--- src/rtl/ofdm_pkg.sv ---
// Shared constants and types for the 802.16 OFDM (256-FFT) pilot handling blocks.
// Used by both the receive phase-tracking sequencer and the transmit pilot inserter.
package ofdm_pkg;

  localparam int          N_USED    = 200;
  localparam logic [10:0] PRBS_SEED = 11'h7FF;

  // Used-subcarrier indices of the 8 pilots (subcarriers -88,-63,-38,-13,+13,+38,+63,+88).
  localparam int                        N_PILOTS  = 8;
  localparam logic [N_PILOTS-1:0][7:0]  PILOT_IDX = {8'd187, 8'd162, 8'd137, 8'd112,
                                                     8'd87,  8'd62,  8'd37,  8'd12};
  // Bit k set when pilot k is in group A (value 1-2w); clear bits form group B (1-2~w).
  localparam logic [N_PILOTS-1:0]       PILOT_GRP_A = 8'b1100_0101;

  localparam logic [1:0] ALLOC_DATA = 2'b00;
  localparam logic [1:0] ALLOC_POS  = 2'b01;
  localparam logic [1:0] ALLOC_NEG  = 2'b10;

  typedef enum logic [1:0] {
    ST_IDLE = 2'd0,
    ST_RUN  = 2'd1,
    ST_DONE = 2'd2
  } phtrack_state_e;

endpackage

--- src/rtl/pilot_prbs.sv ---
// 11-bit wk pilot-polarity LFSR; w = s[10]^s[8] and stays constant between advances.
// A load request takes priority over an advance in the same cycle.
module pilot_prbs
  import ofdm_pkg::*;
#(
  parameter logic [10:0] SEED = PRBS_SEED
) (
  input  logic clk,
  input  logic rst,
  input  logic load,
  input  logic adv,
  output logic w
);

  logic [10:0] s_q, s_d;

  assign w = s_q[10] ^ s_q[8];

  always_comb begin
    s_d = s_q;
    if (load) begin
      s_d = SEED;
    end else if (adv) begin
      s_d = {s_q[9:0], w};
    end
  end

  always_ff @(posedge clk or posedge rst) begin
    if (rst) begin
      s_q <= SEED;
    end else begin
      s_q <= s_d;
    end
  end

endmodule

--- src/rtl/phtrack_seq.sv ---
// Per-symbol sequencer for the pilot phase-tracking estimator: counts used subcarriers,
// flags pilot polarity, issues the estimator clear and checks one estimate per symbol.
module phtrack_seq
  import ofdm_pkg::*;
(
  input  logic        clk,
  input  logic        rst,
  input  logic        frame_start,
  input  logic        sym_start,
  input  logic        datin_val,
  input  logic [15:0] datin_Re,
  input  logic [15:0] datin_Im,
  input  logic        est_oval,
  output logic [15:0] dat_Re,
  output logic [15:0] dat_Im,
  output logic        dat_val,
  output logic        est_start,
  output logic [1:0]  alloc_vec,
  output logic [7:0]  sc_idx,
  output logic        sym_done,
  output logic        err
);

  localparam logic [7:0] LAST_IDX = 8'(N_USED - 1);

  phtrack_state_e state_q, state_d;
  logic [7:0]     sc_cnt_q, sc_cnt_d;
  logic           got_est_q, got_est_d;
  logic           multi_est_q, multi_est_d;

  logic           start_acc, restart, accept, first;
  logic [7:0]     idx;
  logic           w, prbs_adv;
  logic [N_PILOTS-1:0] pilot_hit;
  logic           is_pilot, pilot_pos;

  logic [15:0]    dat_re_q, dat_im_q;
  logic           dat_val_q, dat_val_d;
  logic           est_start_q, est_start_d;
  logic [1:0]     alloc_q, alloc_d;
  logic [7:0]     sc_idx_q, sc_idx_d;
  logic           sym_done_q, sym_done_d;
  logic           err_q, err_d;

  assign start_acc = sym_start & datin_val;
  assign restart   = (state_q == ST_RUN) & start_acc & (sc_cnt_q < LAST_IDX);
  assign prbs_adv  = (state_q == ST_DONE);

  pilot_prbs #(.SEED(PRBS_SEED)) u_prbs (
    .clk  (clk),
    .rst  (rst),
    .load (frame_start),
    .adv  (prbs_adv),
    .w    (w)
  );

  // Which sample (if any) is accepted this cycle and what index it carries.
  always_comb begin
    accept = 1'b0;
    first  = 1'b0;
    case (state_q)
      ST_IDLE, ST_DONE: begin
        accept = start_acc;
        first  = start_acc;
      end
      ST_RUN: begin
        accept = datin_val;
        first  = restart;
      end
      default: ;
    endcase
    idx = first ? 8'd0 : sc_cnt_q;
  end

  for (genvar gi = 0; gi < N_PILOTS; gi++) begin : g_pilot
    assign pilot_hit[gi] = (idx == PILOT_IDX[gi]);
  end

  assign is_pilot  = |pilot_hit;
  assign pilot_pos = (|(pilot_hit & PILOT_GRP_A)) ^ w;

  always_ff @(posedge clk or posedge rst) begin
    if (rst) begin
      state_q <= ST_IDLE;
    end else begin
      state_q <= state_d;
    end
  end

  always_comb begin
    state_d = state_q;
    case (state_q)
      ST_IDLE: if (start_acc) state_d = ST_RUN;
      ST_RUN:  if (datin_val && !restart && sc_cnt_q == LAST_IDX) state_d = ST_DONE;
      ST_DONE: state_d = start_acc ? ST_RUN : ST_IDLE;
      default: state_d = ST_IDLE;
    endcase
  end

  always_comb begin
    sc_cnt_d    = accept ? idx + 8'd1 : sc_cnt_q;
    // The estimate flags restart at index 0; an estimate in that same cycle still counts.
    got_est_d   = first ? est_oval : (got_est_q | est_oval);
    multi_est_d = first ? 1'b0 : (multi_est_q | (got_est_q & est_oval));

    dat_val_d   = accept;
    est_start_d = accept & first;
    sc_idx_d    = accept ? idx : 8'd0;
    alloc_d     = ALLOC_DATA;
    if (accept && is_pilot) begin
      alloc_d = pilot_pos ? ALLOC_POS : ALLOC_NEG;
    end
    sym_done_d  = (state_q == ST_DONE);
    err_d       = restart
                | ((state_q == ST_IDLE) & est_oval)
                | ((state_q == ST_DONE) & (~(got_est_q | est_oval) | multi_est_q
                                           | (got_est_q & est_oval)));
  end

  always_ff @(posedge clk or posedge rst) begin
    if (rst) begin
      sc_cnt_q    <= 8'd0;
      got_est_q   <= 1'b0;
      multi_est_q <= 1'b0;
      dat_re_q    <= 16'd0;
      dat_im_q    <= 16'd0;
      dat_val_q   <= 1'b0;
      est_start_q <= 1'b0;
      alloc_q     <= ALLOC_DATA;
      sc_idx_q    <= 8'd0;
      sym_done_q  <= 1'b0;
      err_q       <= 1'b0;
    end else begin
      sc_cnt_q    <= sc_cnt_d;
      got_est_q   <= got_est_d;
      multi_est_q <= multi_est_d;
      dat_re_q    <= datin_Re;
      dat_im_q    <= datin_Im;
      dat_val_q   <= dat_val_d;
      est_start_q <= est_start_d;
      alloc_q     <= alloc_d;
      sc_idx_q    <= sc_idx_d;
      sym_done_q  <= sym_done_d;
      err_q       <= err_d;
    end
  end

  assign dat_Re    = dat_re_q;
  assign dat_Im    = dat_im_q;
  assign dat_val   = dat_val_q;
  assign est_start = est_start_q;
  assign alloc_vec = alloc_q;
  assign sc_idx    = sc_idx_q;
  assign sym_done  = sym_done_q;
  assign err       = err_q;

endmodule
--- config.mk ---
export PLATFORM = ihp-sg13g2
export DESIGN_NAME = phtrack_seq
export DESIGN_NICKNAME = d
export VERILOG_FILES = /design/src/rtl/ofdm_pkg.sv /design/src/rtl/pilot_prbs.sv /design/src/rtl/phtrack_seq.sv
export SDC_FILE = /design/constraint.sdc
export NUM_CORES = 1
export LEC_CHECK = 0
export BUFFER_PORTS_ARGS = -buffer_cell sg13g2_buf_2
export CAP_MARGIN = 20
export CORE_MARGIN = 24
export CORE_UTILIZATION = 35
export DETAILED_ROUTE_END_ITERATION = 7
export GPL_ROUTABILITY_DRIVEN = 0
export GPL_TIMING_DRIVEN = 0
export PLACE_DENSITY = 0.59
export SLEW_MARGIN = 25
export SYNTH_ARGS = -nofsm -noshare
export SYNTH_HDL_FRONTEND = slang
export SYNTH_HIERARCHICAL = 1
export SYNTH_SLANG_ARGS = --single-unit
--- constraint.sdc ---
create_clock -name clk -period 1.4 [get_ports clk]
set_clock_uncertainty 0.15 [all_clocks]
set_input_delay 0.21 -clock clk [delete_from_list [all_inputs] [get_ports clk]]
set_output_delay 0.21 -clock clk [all_outputs]
set_load 0.05 [all_outputs]
Word-level counts from Yosys, hierarchy flattened
Index checks and enable logic that the tools add are counted.

word-level totals
  logic and storage cells = 68
  bits in registers = 69
  output and inout port bits = 46

cells by class
  bitwise gates (word level) = 16
  add/sub/neg operators = 1
  muxes and demuxes = 14
  equal/unequal tests = 13
  magnitude comparators = 1
  reduce and logical (&&, ||, !) cells = 10

operator list
  cell                                                 count
  equality test 8 bit, second input constant           4
  two-way mux 11 bit                                   2
  equality test 8 x 6 -> 1 bit, second input constant  2
  equality test 8 x 7 -> 1 bit, second input constant  2
  two-way mux 8 bit                                    2
  adder 8 x 1 -> 8 bit, second input constant          1
  equality test 8 x 4 -> 1 bit, second input constant  1
  < comparator 8 bit, second input constant            1
  two-way mux 2 bit                                    4
  OR reduction 8 bit                                   1
  bitwise AND 1 bit                                    7
  bitwise OR 1 bit                                     6
  case mux 2 bit (3 select lines)                      1
  case mux 1 bit (2 select lines)                      2
  OR reduction 4 bit                                   1
  logical AND 1 bit                                    3
  two-way mux 1 bit                                    3
  equality test 2 x 1 -> 1 bit, second input constant  1
  equality test 2 bit, second input constant           1
  zero test 2 bit                                      1
  != test 2 x 1 -> 1 bit, second input constant        1
  != test 2 bit, second input constant                 1
  AND reduction 2 bit                                  1
  nonzero test 2 bit                                   1
  4 further kinds                                      5

Longest topological paths before layout
Gate-level depths: netlist of the first run.

  depth after elaboration = 10
  gate-level depth with buffers = 8

Cells and area by module
Netlist of the first run, hierarchy kept.

by module, submodules not included
  module       sequential area each (µm²)  times used  cells each  area each (µm²)
  phtrack_seq  2841.4                      1           174         3997.0
  pilot_prbs   538.9                       1           49          852.8

Least setup slack after synthesis of the first run
OpenSTA, ideal clock, no wires.

  path kind = flip-flop to flip-flop
  start point = reg sc_cnt_q[1]
  end point = reg sc_cnt_q[2]
  library setup time = 0.127 ns
  data required time = 1.123 ns
  arrival = 0.900 ns
  path slack = 0.223 ns
  stages on the path, launching flop included = 9
  cells stage by stage = dfrbpq_1 > buf_8 > and3_1 > buf_8 > o21ai_1 > a21oi_2 > buf_8 > nand4_1 > o21ai_1

on the way
  longest elaborated chain between the ends = 5

ends and longest elaborated chain
  element                          line                text
  from (decl)                      phtrack_seq.sv:27   logic [7:0] sc_cnt_q, sc_cnt_d;
  from (signal assigned)           phtrack_seq.sv:134  sc_cnt_q <= sc_cnt_d;
  < comparator 8 bit               phtrack_seq.sv:46   assign restart = (state_q == ST_RUN) & start_acc & (sc_cnt_q < LAST_IDX);
  bitwise AND 1 bit                phtrack_seq.sv:46
  case mux 1 bit (2 select lines)  phtrack_seq.sv:61   case (state_q)
  two-way mux 8 bit *              phtrack_seq.sv:72   idx = first ? 8'd0 : sc_cnt_q;
  adder 8 x 1 -> 8 bit *           phtrack_seq.sv:101  sc_cnt_d = accept ? idx + 8'd1 : sc_cnt_q;

Every way passes the cells marked *; elsewhere a longest branch is shown, timed or not.
A chain may end at the register's enable or synchronous reset.

Worst setup path after layout of the first run
Same ends and word-level chain as after synthesis.

==> flow_summary.toml, run 1 <==
[critical_path]
critical-path-top-delay-family = "buffers and inverters"
cpMaxStageDelayCell = "dfrbpq_2"
cp.buffers_inverters = 4
path_class = "reg2reg"
path_cells = "buf_16 -> and3_1 -> buf_8 -> o21ai_1 -> a21oi_2 -> buf_8 -> buf_16 -> nand4_1 -> o21ai_1"
start_kind = "register"
slowest_delay_ps = 210
critPathArrivalTime_ps = 1400
cp_max_fo = 8
crit_path_end_kind = "register"
cp_data_required_time_ps = 1440

[logic_synthesis]
postSynthCellCount = 223
ys_types = 30
ys_ff_latch = 69
synth_area_um2 = 4850
seq_area_frac_synth_pct = 69.70
syn_avg_cell_area_um2 = 21.75
syn-num-nets = 261
yosysWarnings = 4

[power_and_ir_drop]
max-vdd-ir-drop_mv = 5.878
swShare_pct = 19.43
leakage_nw = 455.0
p_int_mw = 4.029
power_frac_comb_pct = 14.1
p_clk_share_pct = 28.5
power_density_nw_per_um2 = 705.8
p_sw_mw = 0.9718
pwr-share-seq_pct = 57.4

[global_route]
grtUsagemetal4_pct = 0
grt_first_pass_wirelength_mm = 16.96
gr-usage-metal2_pct = 12.06
grt_max_degree = 17
grt_overflow = 0
track_usage_pct = 5.539
grt-busiest-layer = "Metal2"
grt_pass1_vias = 2365
grt_util_metal3_pct = 10.23
antenna_found_initial = 0

[die]
tapCellCount = 0
die-area_um2 = 27460
rows = 30
die_h_um = 165.7
core_um2 = 13340
ios = 84
initial_core_util_pct = 36.37
die_x_um = 165.7

[cts]
cts_sinks = 69
cts_buffers = 17
clk_pin_slew_worst_paths_ps = 30
htree_levels = 4
clk_latency_ps = 330
cts_buffer_depth = 2
cts_root_buf = "buf_4"
cts_tree = "built"

[sta]
timing.setup.tns_ps = 0
finalMaxSlewViolations = 0
fmax_mhz = 734.9
tightest_slew_ps = 228.0
fin_crit_sh_pct = 97.19
slew_headroom_pct = 90.91
drv_fanout = 1
rsz0062_at_grt = "yes"
finalCriticalPeriod_ps = 1361
hold_violations = 0
finalSetupViolCount = 0

[layout]
diodes = 0
nets = 434
final_common_cell = "buf_2"
mostFrequentLayoutCells = "buf_2, dfrbpq_1, dlygate4sd3_1"
fin_area_um2 = 7085
fillCellCount = 694
layout-drive-gt1-share_pct = 32.10
syn_to_final_growth_pct = 46.09

[route]
vias_per_cell = 5.620
dr.pass1.iters = 4
drt_iter0_markers = 84
routed_wl_mm = 11.15
drc = 0
drt-metal2-wl_mm = 5.093
route.vias.total = 2276
wl_metal3_mm = 5.771
wl_metal4_um = 282
post_drt_wl_per_cell_um = 27.52
antenna_left = 0

[run_status]
failed_checks = "fanout limit"
status = "complete, but fails checks"

[place]
place_area_um2 = 5757
dp_hpwl_mm = 7.735
numPortBuffers = 83

[job]
cap_violations = 0

[min_path]
hp-class = "reg2reg"
==> power groups by stage <==
stage	registers [mW]	logic (mW)	clock network, mW
detailed placement	2.88	0.566	0
finish	2.87	0.705	1.42
CTS	2.85	0.678	1.46
global placement	2.88	0.528	0
floorplan	2.99	0.258	0
global route	2.88	0.758	1.54
==> logic make-up after synthesis <==
| kind of cell | after synthesis | synth area share, % |
|---|---|---|
| flip-flops | 69 | 69.70 |
| multiplexers | 1 | 0.3741 |
| AO/OA/AOI/OAI | 40 | 8.041 |
| buffers and inverters | 23 | 5.163 |
| AND/OR/NAND/NOR | 87 | 15.83 |
| XOR/XNOR | 3 | 0.8979 |
==> path summary, 6_finish.rpt <==
kind,depth (start not counted),to,slack (ps),startpoint
worst max register to register,9,sc_cnt_q[2],40,sc_cnt_q[1]
worst min-delay path,2,u_prbs/s_q[5],140,u_prbs/s_q[4]
max in group asynchronous,5,alloc_vec[0],340,rst
worst min register to register,2,u_prbs/s_q[5],140,u_prbs/s_q[4]
min in group asynchronous,3,sc_cnt_q[1],190,rst
worst max-delay path,9,sc_cnt_q[2],40,sc_cnt_q[1]
==> Yosys cell counts, drive strengths merged <==
cell,count,share of area (%)
dfrbpq,69,70
nand2,30,4.6
a21oi,19,3.7
inv,14,1.7
and2,13,2.4
o21ai,13,2.4
nor2,11,1.8
buf,9,3.4
nor2b,7,1.3
nor3,7,1.3
nand2b,5,0.94
a21o,4,1.0
a22oi,4,0.89
nor4,4,1.1
nand3,3,0.56
nand4,3,0.67
and3,2,0.52
xnor2,2,0.60
mux2,1,0.37
or3,1,0.30
or4,1,0.30
xor2,1,0.30
==> layer usage <==
| layer | part of all wire [%] | vias up |
|---|---|---|
| Metal4 | 2.5 | 0 |
| Metal3 | 52 | 52 |
| Metal1 | - | 1154 |
| Metal2 | 46 | 1070 |
| Metal5 | 0 | - |
==> worst register-to-register path, delay by kind of cell, from the launching register on <==
kind	cells	stage delay, ps
AOI/OAI and AO/OA	3	300
buffers and inverters	4	350
DFF	1	210
and+or+nand+nor	2	230
==> layout make-up <==
cell class | count | area [um2] | area share (%)
repair buffers | 158 | 1849 | 26.09
clock inverters | 11 | 59.88 | 0.8451
inverters | 14 | 85.28 | 1.204
multi-input cells | 131 | 1239 | 17.49
flip-flops and latches | 69 | 3387 | 47.81
clock buffers | 17 | 391.9 | 5.531
plain buffers | 5 | 72.58 | 1.024
==> registers in the layout, indices dropped and copies added, names as in the netlist <==
name         flops
err              1
sc_idx           8
u_prbs/s_q      11
got_est_q        1
sc_cnt_q         8
multi_est_q      1
est_start        1
dat_Re          16
dat_Im          16
state_q          2
sym_done         1
dat_val          1
alloc_vec        2
==> stage by stage <==
stage | power (mW) | setup slack, ps | hold slack [ps] | cells | util [%]
final | 5.001 | 39.34 | 144.7 | 405 | 53.13
after global routing | 5.182 | -57.27 | 156.0 | 405 | 53.13
after CTS | 4.987 | 17.67 | 19.00 | 397 | 51.90
after detailed placement | 3.442 | -268.2 | 137.4 | 327 | 43.17
after global placement | 3.407 | 18.34 | 129.0 | 306 | 42.03
after floorplan | 3.245 | 222.6 | 92.23 | 223 | -
==> what timing repair did <==
action                                  CTS  global route
setup buffers                             5            11
hold buffers                             37             1
pin swaps                                 4             6
resized for setup                        14            16
endpoints found under the setup margin   12            23
cloned                                    0             0
endpoints found under the hold margin    40             3
(Power assumes the default switching activity.)
==> run 2, diff against run 1 <==
- REMOVE_ABC_BUFFERS: not set -> 1
==> run 2 against run 1 <==
- the flow still finishes with violations (fanout limit)
- count of clock-buffer cells in the layout unchanged
- highest routed layer unchanged
- design area down 4.4%
- critical endpoint is now sc_cnt_q[6]
- core utilization down 2.3 points
- cell count down 3.5%
- setup slack better by 41 ps
- die area unchanged
- first-iteration DRC count up 9.5%
- maximum frequency up 3.1%
- critical path depth down 2
- clock power about the same
- sequential cell count unchanged
==> flow_summary.toml, run 2 (same netlist as run 1, synthesis figures left out) <==
[layout]
syn_to_final_growth_pct = 39.69
fin_area_um2 = 6775
final-seq-area_um2 = 3387
final_common_cell = "buf_2"
stdcell_count = 391
diodes = 0
mostFrequentLayoutCells = "buf_2, dfrbpq_1, dlygate4sd3_1"
nets = 420
utilization_pct = 50.80
multiInputGateArea_um2 = 1225
fillCellCount = 727
layout-drive-gt1-share_pct = 31.20

[global_route]
grt_max_degree = 17
grt_overflow = 0
grt_pass1_vias = 2322
grt_first_pass_wirelength_mm = 16.15
track_usage_pct = 5.258
antenna_found_initial = 0

[power_and_ir_drop]
power_density_nw_per_um2 = 725.6
leakage_nw = 465.1
power_mw = 4.916
max-vdd-ir-drop_mv = 12.40

[route]
route.vias.total = 2175
vias_per_cell = 5.563
dr.pass1.iters = 4
drt_iter0_markers = 92
routed_wl_mm = 10.57
antenna_left = 0
drc = 0
post_drt_wl_per_cell_um = 27.03

[die]
die-area_um2 = 27460
die_x_um = 165.7
die_h_um = 165.7
core_um2 = 13340
tapCellCount = 0
rows = 30
initial_core_util_pct = 36.37
ios = 84

[sta]
tightest_slew_ps = 240.1
drv_fanout = 1
slew_headroom_pct = 90.42
holdWs_ps = 12.02
hold_violations = 0
finalCriticalPeriod_ps = 1320
fin_crit_sh_pct = 94.29
finalSetupViolCount = 0
timing.setup.tns_ps = 0
rsz0062_at_grt = "no"
finalMaxSlewViolations = 0
fin_ws_ps = 79.93
fmax_mhz = 757.5

[min_path]
hp-class = "in2async"

[job]
cap_violations = 0

[critical_path]
critPathArrivalTime_ps = 1390
cp_max_fo = 8
timing.rr.end = "sc_cnt_q[6]"
r2r-start = "state_q[0]"
cp_data_required_time_ps = 1470
start_kind = "register"
path_class = "reg2reg"
crit_path_end_kind = "register"
rrSetupSlack_ps = 80
rr_worst_depth = 7

[cts]
cts_root_buf = "buf_4"
clk_pin_slew_worst_paths_ps = 30
cts_buffer_depth = 2
cts_sinks = 69
htree_levels = 4
cts_tree = "built"
clk_latency_ps = 330
cts_buffers = 17

[place]
pre_cts_ws_ps = -254.8
place_area_um2 = 5596
dp_hpwl_mm = 7.381
dp.cells = 319
numPortBuffers = 83

[run_status]
status = "complete, but fails checks"
failed_checks = "fanout limit"
[run 2: routing by layer]
layer   wire [um]  vias up  track usage, %
Metal1          -     1126               -
Metal2       5213     1021           12.21
Metal3       5239       28           9.127
Metal4        115        0               0
Metal5          0        -               0
[run 2: worst max-delay path by stage]
stage,startpoint,end,slack [ps],depth (start not counted)
2_1_floorplan,rst,alloc_vec[0],-180,1
3_3_place_gp,rst,dat_Re[8],-660,2
3_5_place_dp,sc_cnt_q[1],sc_cnt_q[2],-250,8
4_1_cts,sc_cnt_q[1],sc_cnt_q[2],8,7
5_1_grt,state_q[0],sc_cnt_q[6],3,7
6_report,state_q[0],sc_cnt_q[6],80,7
[run 2: critical path, cell delays in order (launching register included)]
cell and delay (ps):
dfrbpq_1 190, buf_2 120, nand2b_1 100, a21o_1 160, buf_2 130, nor4_1 180
xnor2_1 130, nor2_1 40
[run 2: report_power, final]
group          internal [mW]  switching (mW)  total [mW]
clock                  0.883           0.559        1.44
sequential              2.80          0.0627        2.87
combinational          0.262           0.344       0.606
[run 2: layout make-up]
| cell class | count | share of cell area [%] |
|---|---|---|
| Inverter | 14 | 1.232 |
| Timing Repair Buffer | 149 | 24.02 |
| Sequential cell | 69 | 50.00 |
| Clock inverter | 11 | 0.8838 |
| Multi-Input combinational cell | 131 | 18.08 |
| Clock buffer | 17 | 5.785 |
[run 2: repair_timing]
action	CTS	global route
hold buffers	36	0
setup buffers	6	4
setup endpoints to repair	12	11
gates resized for setup	6	13
pin swaps	2	4
endpoints found under the hold margin	39	0
